===== src/rtl/riscv_pkg.sv =====
// Shared RV32 datapath widths, ALU/result-select encodings and the EX pipeline record.
package riscv_pkg;
  localparam int XLEN = 32;
  localparam int REGW = 5;

  localparam logic [2:0] ALU_ADD = 3'b000;
  localparam logic [2:0] ALU_SUB = 3'b001;
  localparam logic [2:0] ALU_AND = 3'b010;
  localparam logic [2:0] ALU_OR  = 3'b011;
  localparam logic [2:0] ALU_SLT = 3'b100;

  localparam logic [1:0] RES_ALU  = 2'b00;
  localparam logic [1:0] RES_LOAD = 2'b01;
  localparam logic [1:0] RES_PC4  = 2'b10;

  // Operand source selects produced by the forwarding unit.
  localparam logic [1:0] FWD_REG = 2'b00;
  localparam logic [1:0] FWD_WB  = 2'b01;
  localparam logic [1:0] FWD_MEM = 2'b10;

  typedef struct packed {
    logic            valid;
    logic [XLEN-1:0] pc;
    logic [XLEN-1:0] rd1;
    logic [XLEN-1:0] rd2;
    logic [XLEN-1:0] imm;
    logic [REGW-1:0] rs1;
    logic [REGW-1:0] rs2;
    logic [REGW-1:0] rd;
    logic [2:0]      alu_control;
    logic            alu_src;
    logic            reg_write;
    logic            mem_write;
    logic [1:0]      result_src;
  } ex_reg_t;

  // MEM is the younger producer, so it beats WB; x0 is never forwarded.
  function automatic logic [1:0] fwd_sel(input logic [REGW-1:0] rs,
                                         input logic [REGW-1:0] mem_rd,
                                         input logic            mem_we,
                                         input logic [REGW-1:0] wb_rd,
                                         input logic            wb_we);
    if (mem_we && (mem_rd != '0) && (mem_rd == rs)) return FWD_MEM;
    if (wb_we && (wb_rd != '0) && (wb_rd == rs))    return FWD_WB;
    return FWD_REG;
  endfunction
endpackage


===== src/rtl/fwd_unit.sv =====
// Combinational EX operand forwarding selects for rs1 and rs2.
module fwd_unit
  import riscv_pkg::*;
(
  input  logic [REGW-1:0] ex_rs1,
  input  logic [REGW-1:0] ex_rs2,
  input  logic [REGW-1:0] mem_rd,
  input  logic            mem_reg_write,
  input  logic [REGW-1:0] wb_rd,
  input  logic            wb_reg_write,
  output logic [1:0]      fwd_a,
  output logic [1:0]      fwd_b
);
  assign fwd_a = fwd_sel(ex_rs1, mem_rd, mem_reg_write, wb_rd, wb_reg_write);
  assign fwd_b = fwd_sel(ex_rs2, mem_rd, mem_reg_write, wb_rd, wb_reg_write);
endmodule


===== src/rtl/id_ex_stage.sv =====
// ID/EX pipeline register with MEM/WB operand forwarding and load-use hazard detection.
module id_ex_stage
  import riscv_pkg::*;
(
  input  logic            clk,
  input  logic            reset,
  input  logic            stall,
  input  logic            flush,
  input  logic            id_valid,
  input  logic [XLEN-1:0] id_rd1,
  input  logic [XLEN-1:0] id_rd2,
  input  logic [XLEN-1:0] id_imm,
  input  logic [XLEN-1:0] id_pc,
  input  logic [REGW-1:0] id_rs1,
  input  logic [REGW-1:0] id_rs2,
  input  logic [REGW-1:0] id_rd,
  input  logic [2:0]      id_alu_control,
  input  logic            id_alu_src,
  input  logic            id_reg_write,
  input  logic            id_mem_write,
  input  logic [1:0]      id_result_src,
  input  logic [REGW-1:0] mem_rd,
  input  logic            mem_reg_write,
  input  logic [XLEN-1:0] mem_fwd_data,
  input  logic [REGW-1:0] wb_rd,
  input  logic            wb_reg_write,
  input  logic [XLEN-1:0] wb_result,
  output logic            load_use_stall,
  output logic            ex_valid,
  output logic [XLEN-1:0] src_A,
  output logic [XLEN-1:0] src_B,
  output logic [2:0]      alu_control,
  output logic [XLEN-1:0] ex_write_data,
  output logic [XLEN-1:0] ex_pc,
  output logic [REGW-1:0] ex_rd,
  output logic            ex_reg_write,
  output logic            ex_mem_write,
  output logic [1:0]      ex_result_src
);
  ex_reg_t         ex_q, ex_d;
  logic            rs2_used;
  logic [1:0]      fwd_a, fwd_b;
  logic [XLEN-1:0] fwd_a_val, fwd_b_val;

  // rs2 only matters when it feeds the ALU or supplies store data.
  assign rs2_used = !id_alu_src || id_mem_write;

  assign load_use_stall = id_valid && !flush && ex_q.valid &&
                          (ex_q.result_src == RES_LOAD) && (ex_q.rd != '0) &&
                          ((ex_q.rd == id_rs1) || ((ex_q.rd == id_rs2) && rs2_used));

  always_comb begin
    ex_d = ex_q;
    if (flush) begin
      ex_d = '0;
    end else if (stall) begin
      ex_d = ex_q;
    end else if (load_use_stall) begin
      ex_d = '0;
    end else begin
      ex_d.valid       = id_valid;
      ex_d.pc          = id_pc;
      ex_d.rd1         = id_rd1;
      ex_d.rd2         = id_rd2;
      ex_d.imm         = id_imm;
      ex_d.rs1         = id_rs1;
      ex_d.rs2         = id_rs2;
      ex_d.rd          = id_rd;
      ex_d.alu_control = id_alu_control;
      ex_d.alu_src     = id_alu_src;
      ex_d.reg_write   = id_reg_write;
      ex_d.mem_write   = id_mem_write;
      ex_d.result_src  = id_result_src;
    end
  end

  always_ff @(posedge clk or posedge reset) begin
    if (reset) ex_q <= '0;
    else       ex_q <= ex_d;
  end

  fwd_unit u_fwd (
    .ex_rs1        (ex_q.rs1),
    .ex_rs2        (ex_q.rs2),
    .mem_rd        (mem_rd),
    .mem_reg_write (mem_reg_write),
    .wb_rd         (wb_rd),
    .wb_reg_write  (wb_reg_write),
    .fwd_a         (fwd_a),
    .fwd_b         (fwd_b)
  );

  always_comb begin
    unique case (fwd_a)
      FWD_MEM: fwd_a_val = mem_fwd_data;
      FWD_WB:  fwd_a_val = wb_result;
      default: fwd_a_val = ex_q.rd1;
    endcase
    unique case (fwd_b)
      FWD_MEM: fwd_b_val = mem_fwd_data;
      FWD_WB:  fwd_b_val = wb_result;
      default: fwd_b_val = ex_q.rd2;
    endcase
  end

  assign src_A         = fwd_a_val;
  assign src_B         = ex_q.alu_src ? ex_q.imm : fwd_b_val;
  assign ex_write_data = fwd_b_val;
  assign alu_control   = ex_q.alu_control;
  assign ex_valid      = ex_q.valid;
  assign ex_pc         = ex_q.pc;
  assign ex_rd         = ex_q.rd;
  assign ex_reg_write  = ex_q.valid && ex_q.reg_write;
  assign ex_mem_write  = ex_q.valid && ex_q.mem_write;
  assign ex_result_src = ex_q.result_src;
endmodule


===== config.mk =====
export PLATFORM = asap7
export DESIGN_NAME = id_ex_stage
export DESIGN_NICKNAME = d
export VERILOG_FILES = /design/src/rtl/riscv_pkg.sv /design/src/rtl/fwd_unit.sv /design/src/rtl/id_ex_stage.sv
export SDC_FILE = /design/constraint.sdc
export NUM_CORES = 1
export LEC_CHECK = 0
export ABC_AREA = 0
export ABC_CLOCK_PERIOD_IN_PS = 1130
export BUFFER_PORTS_ARGS = -buffer_cell BUFx2_ASAP7_75t_R
export CAP_MARGIN = 20
export CORE_ASPECT_RATIO = 1.4
export CORE_UTILIZATION = 55
export CORNER = TC
export CTS_BUF_LIST = BUFx4_ASAP7_75t_R BUFx8_ASAP7_75t_R
export DETAILED_ROUTE_END_ITERATION = 6
export HOLD_SLACK_MARGIN = 6.0
export PLACE_DENSITY = 0.89
export SYNTH_ARGS = -nofsm -noshare
export SYNTH_HDL_FRONTEND = slang
export SYNTH_HIERARCHICAL = 1
export SYNTH_MINIMUM_KEEP_SIZE = 0
export SYNTH_SLANG_ARGS = --single-unit

===== constraint.sdc =====
# times in ps, capacitances in fF
create_clock -name clk -period 1130 [get_ports clk]
set_clock_uncertainty 10 [all_clocks]
set_input_delay 169.5 -clock clk [delete_from_list [all_inputs] [get_ports clk]]
set_output_delay 169.5 -clock clk [all_outputs]
set_load 3 [all_outputs]

==> results of run 1 <==
[kinds of logic after synthesis]
family                    share of synthesized area [%]
buffers and inverters                             11.35
AOI/OAI and AO/OA                                 29.85
other                                           0.02565
xor gates and xnor gates                          3.035
and+or+nand+nor                                   21.95
DFF                                               33.79
[critical path, delay by kind of cell]
| family | cells | cell delay [ps] |
|---|---|---|
| xor gates and xnor gates | 2 | 138 |
| and+or+nand+nor | 2 | 74 |
| AOI/OAI and AO/OA | 3 | 94 |
| buffers and inverters | 2 | 46 |
[area by class of cell]
type	instances	area (um^2)	share of cell area (%)
Clock buffer	21	3.310	1.672
Clock inverter	10	0.6707	0.3389
Inverter	61	2.814	1.422
Multi-Input combinational cell	857	93.52	47.25
Sequential cell	152	57.62	29.11
Tap cell	152	4.432	2.239
Tie cell	152	6.648	3.359
Timing Repair Buffer	385	28.91	14.61
[how the worst min path moves through the flow]
stage | from | endpoint | slack (ps) | cells past startpoint
2_1_floorplan | ex_pc[2]$_DFFE_PP0P_ | ex_pc[2]$_DFFE_PP0P_ | 61 | 2
3_3_place_gp | ex_pc[2]$_DFFE_PP0P_ | ex_pc[2]$_DFFE_PP0P_ | 64 | 2
3_5_place_dp | ex_pc[2]$_DFFE_PP0P_ | ex_pc[2]$_DFFE_PP0P_ | 65 | 2
4_1_cts | ex_pc[2]$_DFFE_PP0P_ | ex_pc[2]$_DFFE_PP0P_ | 65 | 2
5_1_grt | ex_pc[2]$_DFFE_PP0P_ | ex_pc[2]$_DFFE_PP0P_ | 67 | 2
6_report | ex_pc[2]$_DFFE_PP0P_ | ex_pc[2]$_DFFE_PP0P_ | 65 | 2
[metrics by stage]
step / area (um^2) / instances
after floorplan: 177.1 / 1435
after global placement: 193.5 / 1758
after detailed placement: 193.5 / 1758
after CTS: 197.5 / 1789
after global routing: 197.9 / 1790
final: 197.9 / 1790
[metal layers]
layer / vias up / global-route usage, %
M4: 294 / 6.035
M5: 7 / 6.998
M6: 0 / 0
M2: 7770 / 30.36
M7: - / 0
M3: 1723 / 29.27
M1: 5134 / -
[power by group]
part | internal [W] | switching, W | leakage [nW] | total [W]
Clock | 0.0000582 | 0.0000596 | 5.08 | 0.000118
Combinational | 0.0000791 | 0.0000936 | 103 | 0.000173
Sequential | 0.000138 | 0.0000158 | 25.0 | 0.000154
[registers in the layout, summed over array words and instances (netlist names)]
signal / count
ex_q: 109
ex_pc: 32
ex_rd: 5
alu_control: 3
ex_result_src: 2
ex_valid: 1
[placed cells by master (no fill, tap or decap)]
cell         instances
NOR3x1               1
INVx4                4
XNOR2x2             17
OA21x2             186
INVx1               57
BUFx4                5
DFFASRHQNx1        152
TIEHIx1            152
AND5x1               1
OR4x1                2
AO21x1               1
AOI211x1             2
XNOR2x1              3
INVx2                6
BUFx3                8
XOR2x2              12
INVx3                4
AO221x1            216
OR5x1                5
AND5x2               2
NAND2x1             33
BUFx24               1
AND3x1             152
BUFx6f               5
BUFx8               16
AND2x2               5
NOR2x1             219
BUFx2              371
[Yosys cell counts]
cell type,count,share of area [%]
AND3x1,152,7.8
AND2x2,5,0.26
XOR2x2,12,1.1
TIEHIx1,1,0.026
OA21x2,186,11
AO21x1,1,0.051
INVx1,60,1.5
BUFx3,8,0.41
AO221x1,216,18
BUFx2,194,8.3
NAND2x1,33,1.7
INVx2,1,0.034
BUFx6f,9,0.77
DFFASRHQNx1,152,34
NOR2x1,219,11
OR5x1,5,0.34
NOR3x1,1,0.094
XNOR2x1,3,0.31
AND5x1,1,0.068
XNOR2x2,17,1.6
AOI211x1,2,0.21
BUFx12f,2,0.31
AND5x2,2,0.34
OR4x1,2,0.12
==> results.sh, run 1 <==
export IMPL_drc_errors=0
export IMPL_crit_path_end_kind="primary output"
export IMPL_p_leak_nw=133.5
export IMPL_crit_end="src_B[29]"
export IMPL_r2r_cells=5
export IMPL_worst_pin_slew_ps=320.0
export IMPL_post_route_period_util_pct=65.13
export IMPL_grt_first_pass_wirelength_mm=7.315
export IMPL_syn_area_um2=170.5
export IMPL_rsz0062_at_grt="false"
export IMPL_diodes=0
export IMPL_wl_per_cell_um=2.737
export IMPL_syn_area_per_cell_um2=0.1328
export IMPL_finalHoldViolCount=0
export IMPL_setup_ws_ps=394.1
export IMPL_totalWireLength_mm=4.899
export IMPL_reg2reg_from="ex_rd[0]$_DFFE_PP0P_"
export IMPL_cellPowerDensity_nw_per_um2=2244
export IMPL_area_growth_pct=16.06
export IMPL_top_layer="M6"
export IMPL_io_pins=374
export IMPL_maxCapViolations=0
export IMPL_irDropWorstVdd_mv=0.9074
export IMPL_cts_clk_slew_worst_paths_ps=18
export IMPL_vias_per_cell=8.340
export IMPL_cts_tree="done"
export IMPL_setup_viol=0
export IMPL_status="completed"
export IMPL_io_buffer_count=373
export IMPL_rows=76
export IMPL_timing_hold_ws_ps=65.27
export IMPL_n_fill_cell=1646
export IMPL_cp_slowest_stage_delay_ps=107
export IMPL_cts_buffer_depth=2
export IMPL_grt_pass1_vias=13447
export IMPL_p_total_w=0.0004442
export IMPL_path_class="in2out"
export IMPL_yosysSeqAreaShare_pct=33.79
export IMPL_root_buffer="BUFx4"
export IMPL_drv_slew=0
export IMPL_crit_required_ps=951
export IMPL_wl_m4_um=837
export IMPL_die_x_um=16.88
export IMPL_path_cells="BUFx2 -> XNOR2x2 -> AND5x2 -> AOI211x1 -> XOR2x2 -> NOR2x1 -> AO221x1 -> OA21x2 -> BUFx2"
export IMPL_startpoint_type="input port"
export IMPL_fin_tns_setup_ps=0
export IMPL_antenna_left=0
export IMPL_track_usage_pct=14.74
export IMPL_max_slew_margin_pct=0.01222
export IMPL_cts_buffers=17
export IMPL_drive_gt1_share_pct=39.19
export IMPL_fin_util_pct=64.95
export IMPL_syn_inst=1284
export IMPL_place_gp_congestion=0.5977
export IMPL_ys_warn_count=33
export IMPL_cts_sinks=152
export IMPL_dr_wl_m3_mm=2.352
export IMPL_hold_class="reg2reg"
export IMPL_period_minus_slack_ps=735.9
export IMPL_synth_seq_cells=152
export IMPL_synthDistinctLibCells=24
export IMPL_worstReg2RegEnd="ex_q[37]$_DFFE_PP0P_"
export IMPL_cts_htree_levels=4
export IMPL_clkLatencyLatePin_ps=82
export IMPL_cts_resized=0
export IMPL_max_clock_freq_mhz=1359
export IMPL_dieArea_um2=385.5
export IMPL_die_height_um=22.84
export IMPL_crit_fanout=32
export IMPL_drtPass1Iterations=5
export IMPL_post_place_ws_ps=404.3
export IMPL_start_util_pct=55.97
export IMPL_worstSetupStartpoint="mem_rd[1]"
export IMPL_hold_buffers=0
export IMPL_coreArea_um2=304.7
export IMPL_r2r_slack_ps=631
export IMPL_routed_via_count=14928
export IMPL_crit_arrival_ps=556
export IMPL_gr_total_overflow=0
export IMPL_dpl_hpwl_mm=3.283
export IMPL_grt_max_degree=153
export IMPL_crit_slowest_cell="XOR2x2"
export IMPL_cts_setup_buffers=0
export IMPL_critPathMostFrequentCell="BUFx2"
export IMPL_drt_iter0_drc=787
export IMPL_routedLengthm2_mm=1.345
export IMPL_finalNetCount=1858
Note: power is estimated with default switching activity, not from simulation.
==> inputs of run 2 (changes only) <==
Settings changed: ABC_CLOCK_PERIOD_IN_PS 1130 to 770.
Clock period 1130 ps to 770 ps, I/O delays scaled along.
==> results.sh, run 2 (synthesis gave the netlist of run 1 again) <==
export IMPL_status="finished with violations"
export IMPL_violations="max-slew violations"
export IMPL_fin_util_pct=65.00
export IMPL_routed_via_count=14927
export IMPL_instances_no_fill=1790
export IMPL_antenna_left=0
export IMPL_cts_sinks=152
export IMPL_cts_buffers=17
export IMPL_irDropWorstVdd_mv=1.411
export IMPL_cts_tree="done"
export IMPL_coreArea_um2=304.7
export IMPL_clkLatencyLatePin_ps=81
export IMPL_gr_total_overflow=0
export IMPL_fin_tns_setup_ps=0
export IMPL_path_class="reg2out"
export IMPL_cts_setup_buffers=0
export IMPL_startpoint_type="flop"
export IMPL_track_usage_pct=14.82
export IMPL_worst_pin_slew_ps=391.9
export IMPL_dieArea_um2=385.5
export IMPL_place_gp_congestion=0.5984
export IMPL_worstSetupStartpoint="ex_q[16]$_DFFE_PP0P_"
export IMPL_reg2reg_from="ex_rd[1]$_DFFE_PP0P_"
export IMPL_io_pins=374
export IMPL_finalNetCount=1859
export IMPL_start_util_pct=55.97
export IMPL_post_place_ws_ps=158.6
export IMPL_cts_buffer_depth=2
export IMPL_crit_arrival_ps=531
export IMPL_vias_per_cell=8.339
export IMPL_setup_ws_ps=113.1
export IMPL_post_route_period_util_pct=85.31
export IMPL_crit_required_ps=645
export IMPL_n_fill_cell=1589
export IMPL_die_x_um=16.88
export IMPL_crit_fanout=32
export IMPL_cts_resized=0
export IMPL_cellPowerDensity_nw_per_um2=3307
export IMPL_cts_clk_slew_worst_paths_ps=17
export IMPL_p_leak_nw=134.1
export IMPL_drt_iter0_drc=828
export IMPL_dpl_hpwl_mm=3.302
export IMPL_rsz0062_at_grt="false"
export IMPL_io_buffer_count=373
export IMPL_grt_pass1_vias=13333
export IMPL_setup_viol=0
export IMPL_largest_reg_flops=109
export IMPL_dp_cells=1760
export IMPL_layout_common_cells="BUFx2 (371), NOR2x1 (219), AO221x1 (216)"
export IMPL_grt_first_pass_wirelength_mm=7.322
export IMPL_grt_max_degree=153
export IMPL_crit_path_end_kind="primary output"
export IMPL_period_minus_slack_ps=656.9
export IMPL_hold_class="in2async"
export IMPL_root_buffer="BUFx4"
export IMPL_diodes=0
export IMPL_hold_buffers=0
export IMPL_totalWireLength_mm=4.900
export IMPL_largest_register="ex_q"
export IMPL_layout_commonest_cell="BUFx2"
export IMPL_max_slew_margin_pct=-22.47
export IMPL_finalHoldViolCount=0
export IMPL_cts_htree_levels=4
export IMPL_timing_hold_ws_ps=48.16
export IMPL_wl_per_cell_um=2.737
export IMPL_drc_errors=0
export IMPL_drive_gt1_share_pct=39.19
export IMPL_max_clock_freq_mhz=1522
export IMPL_drtPass1Iterations=5
export IMPL_area_growth_pct=16.13
export IMPL_die_height_um=22.84
export IMPL_drv_slew=83
export IMPL_maxCapViolations=0
export IMPL_rows=76
==> run 2: power by group <==
| group | internal (W) | switching (W) |
|---|---|---|
| Clock | 0.0000893 | 0.0000870 |
| Combinational | 0.000116 | 0.000138 |
| Sequential | 0.000202 | 0.0000229 |
==> run 2: metal layers <==
metal | vias to the layer above | wire, um | share of wire, % | GRT usage [%]
M5 | 0 | 358 | 7.3 | 6.793
M3 | 1736 | 2330 | 48 | 29.22
M7 | - | 0 | 0 | 0
M6 | 0 | 0 | 0 | 0
M2 | 7766 | 1357 | 28 | 31.05
M1 | 5136 | - | - | -
M4 | 289 | 854 | 17 | 5.994
==> run 2: stage by stage <==
| step | area (um^2) | power, W |
|---|---|---|
| CTS | 198.1 | 0.0006541 |
| detailed placement | 194.0 | 0.0004800 |
| global route | 198.1 | 0.0006739 |
| floorplan | 177.1 | 0.0004259 |
| finish | 198.1 | 0.0006549 |
| global placement | 194.0 | 0.0004785 |
==> run 2: layout make-up <==
cell class	instances	area [um^2]	share of cell area, %
Multi-Input combinational cell	857	93.52	47.22
Sequential cell	152	57.62	29.09
Timing Repair Buffer	386	28.94	14.61
Tie cell	152	6.648	3.357
Tap cell	152	4.432	2.238
Clock buffer	21	3.455	1.745
Inverter	61	2.814	1.421
Clock inverter	9	0.6269	0.3165
==> run 2: path summary, 6_finish.rpt <==
| check | endpoint | slack (ps) | depth (start not counted) |
|---|---|---|---|
| worst min register to register | ex_pc[2]$_DFFE_PP0P_ | 66 | 2 |
| max in group asynchronous | ex_q[74]$_DFFE_PP0P_ | 519 | 3 |
| min in group clk | ex_pc[6]$_DFFE_PP0P_ | 65 | 3 |
| worst max register to register | ex_q[106]$_DFFE_PP0P_ | 373 | 4 |
| worst max-delay path | src_B[28] | 113 | 9 |
| worst min-delay path | ex_pc[14]$_DFFE_PP0P_ | 48 | 2 |
==> run 2: worst max-delay path, cell delays in order (launching register included) <==
cell and delay, ps:
DFFASRHQNx1 64, INVx1 25, XOR2x2 32, OR5x1 50
AOI211x1 23, INVx1 17, NOR2x1 107, AO221x1 66
OA21x2 26, BUFx2 25
==> inputs of run 3 (changes only) <==
Settings changed: MAX_ROUTING_LAYER set to M5.
==> results.sh, run 3 (synthesis gave the netlist of run 1 again) <==
export IMPL_drc_errors=0
export IMPL_largest_reg_flops=109
export IMPL_rows=76
export IMPL_cts_sinks=152
export IMPL_gr_total_overflow=0
export IMPL_fin_tns_setup_ps=0
export IMPL_hold_class="in2async"
export IMPL_critPathMostFrequentCell="INVx1"
export IMPL_crit_slowest_cell="NOR2x1"
export IMPL_worst_pin_slew_ps=373.1
export IMPL_cts_resized=0
export IMPL_coreArea_um2=304.7
export IMPL_crit_fanout=32
export IMPL_rsz0062_at_grt="false"
export IMPL_cts_clk_slew_worst_paths_ps=17
export IMPL_path_class="reg2out"
export IMPL_hold_buffers=0
export IMPL_start_util_pct=55.97
export IMPL_drive_gt1_share_pct=39.34
export IMPL_cts_tree="done"
export IMPL_die_height_um=22.84
export IMPL_wl_per_cell_um=2.726
export IMPL_layout_commonest_cell="BUFx2"
export IMPL_max_clock_freq_mhz=1509
export IMPL_cp_slowest_stage_delay_ps=104
export IMPL_crit_required_ps=645
export IMPL_diodes=0
export IMPL_die_x_um=16.88
export IMPL_antenna_left=0
export IMPL_area_growth_pct=16.53
export IMPL_cts_buffers=17
export IMPL_drv_slew=94
export IMPL_vias_per_cell=8.375
export IMPL_startpoint_type="flop"
export IMPL_largest_register="ex_q"
export IMPL_n_fill_cell=1590
export IMPL_cts_htree_levels=4
export IMPL_status="finished with violations"
export IMPL_totalWireLength_mm=4.891
export IMPL_finalHoldViolCount=0
export IMPL_critical_path_top_delay_family="simple AND/OR/NAND/NOR gates"
export IMPL_grt_pass1_vias=13279
export IMPL_cts_setup_buffers=0
export IMPL_grt_first_pass_wirelength_mm=7.291
export IMPL_p_leak_nw=135.0
export IMPL_post_route_period_util_pct=86.06
export IMPL_violations="max-slew violations"
export IMPL_max_slew_margin_pct=-16.60
export IMPL_period_minus_slack_ps=662.7
export IMPL_path_cells="INVx1 -> XOR2x2 -> OR5x1 -> AOI211x1 -> INVx1 -> NOR2x1 -> AO221x1 -> OA21x2 -> BUFx2"
export IMPL_dpl_hpwl_mm=3.282
export IMPL_cellPowerDensity_nw_per_um2=3330
export IMPL_root_buffer="BUFx4"
export IMPL_timing_hold_ws_ps=58.72
export IMPL_grt_max_degree=153
export IMPL_crit_arrival_ps=537
export IMPL_drt_iter0_drc=677
export IMPL_maxCapViolations=0
export IMPL_place_gp_congestion=0.6484
export IMPL_clkLatencyLatePin_ps=82
export IMPL_cp_buffers_inverters=3
export IMPL_io_buffer_count=373
export IMPL_p_total_w=0.0006618
export IMPL_io_pins=374
export IMPL_layout_common_cells="BUFx2 (371), NOR2x1 (219), AO221x1 (216)"
export IMPL_setup_viol=0
export IMPL_dieArea_um2=385.5
export IMPL_cts_buffer_depth=2
export IMPL_crit_path_end_kind="primary output"
export IMPL_routed_via_count=15025
export IMPL_track_usage_pct=19.21
export IMPL_irDropWorstVdd_mv=1.740
export IMPL_drtPass1Iterations=5
export IMPL_finalNetCount=1861
## run 3: cell count changes in the layout (fill, tap and decap cells not counted), sizes merged
cell and change:
BUF +2, INV +2
## run 3: worst reg2reg max path, stage by stage (launching register included)
cell and delay (ps):
DFFASRHQNx1 82, AND5x1 57, BUFx6f 60, OA21x2 170, AO221x1 22
## run 3: report_power, final
part | leakage, nW | internal (W) | switching [W] | total, W
Sequential | 25.0 | 0.000202 | 0.0000232 | 0.000225
Combinational | 105 | 0.000116 | 0.000138 | 0.000255
Clock | 5.56 | 0.0000895 | 0.0000926 | 0.000182
## run 3: cell type report
| cell class | count | area, um^2 | share of cell area [%] |
|---|---|---|---|
| multi-input combinational | 857 | 93.52 | 47.06 |
| sequential | 152 | 57.62 | 28.99 |
| timing repair buffer | 388 | 29.41 | 14.80 |
| tie | 152 | 6.648 | 3.346 |
| tap | 152 | 4.432 | 2.230 |
| clock buffer | 21 | 3.383 | 1.702 |
| inverter | 61 | 2.814 | 1.416 |
| clock inverter | 11 | 0.9040 | 0.4549 |
## run 3: path summary, 6_finish.rpt
| path | start | end | slack (ps) | depth (start not counted) |
|---|---|---|---|---|
| max | ex_q[16]$_DFFE_PP0P_ | src_B[27] | 107 | 9 |
| min | reset | ex_pc[14]$_DFFE_PP0P_ | 59 | 2 |
| max reg2reg | ex_rd[1]$_DFFE_PP0P_ | ex_q[70]$_DFFE_PP0P_ | 349 | 4 |
| min reg2reg | ex_pc[2]$_DFFE_PP0P_ | ex_pc[2]$_DFFE_PP0P_ | 64 | 2 |
| max in group asynchronous | reset | ex_q[31]$_DFFE_PP0P_ | 537 | 3 |
| min in group clk | ex_pc[2]$_DFFE_PP0P_ | ex_pc[2]$_DFFE_PP0P_ | 64 | 2 |
## run 3: layer usage
metal	up-vias	wire length (um)	global-route usage (%)
M3	1793	2416	30.08
M1	5140	-	-
M6	0	0	-
M4	285	812	5.360
M7	-	0	-
M5	0	295	6.024
M2	7807	1367	30.88
## run 3: through the flow
| step | worst slack, ps | cells | utilization (%) | area (um^2) |
|---|---|---|---|---|
| floorplan | 232.1 | 1435 | - | 177.1 |
| global placement | 163.9 | 1761 | 63.67 | 194.0 |
| detailed placement | 160.9 | 1761 | 63.67 | 194.0 |
| CTS | 112.9 | 1793 | 65.07 | 198.3 |
| global route | 90.99 | 1794 | 65.22 | 198.7 |
| finish | 107.3 | 1794 | 65.22 | 198.7 |
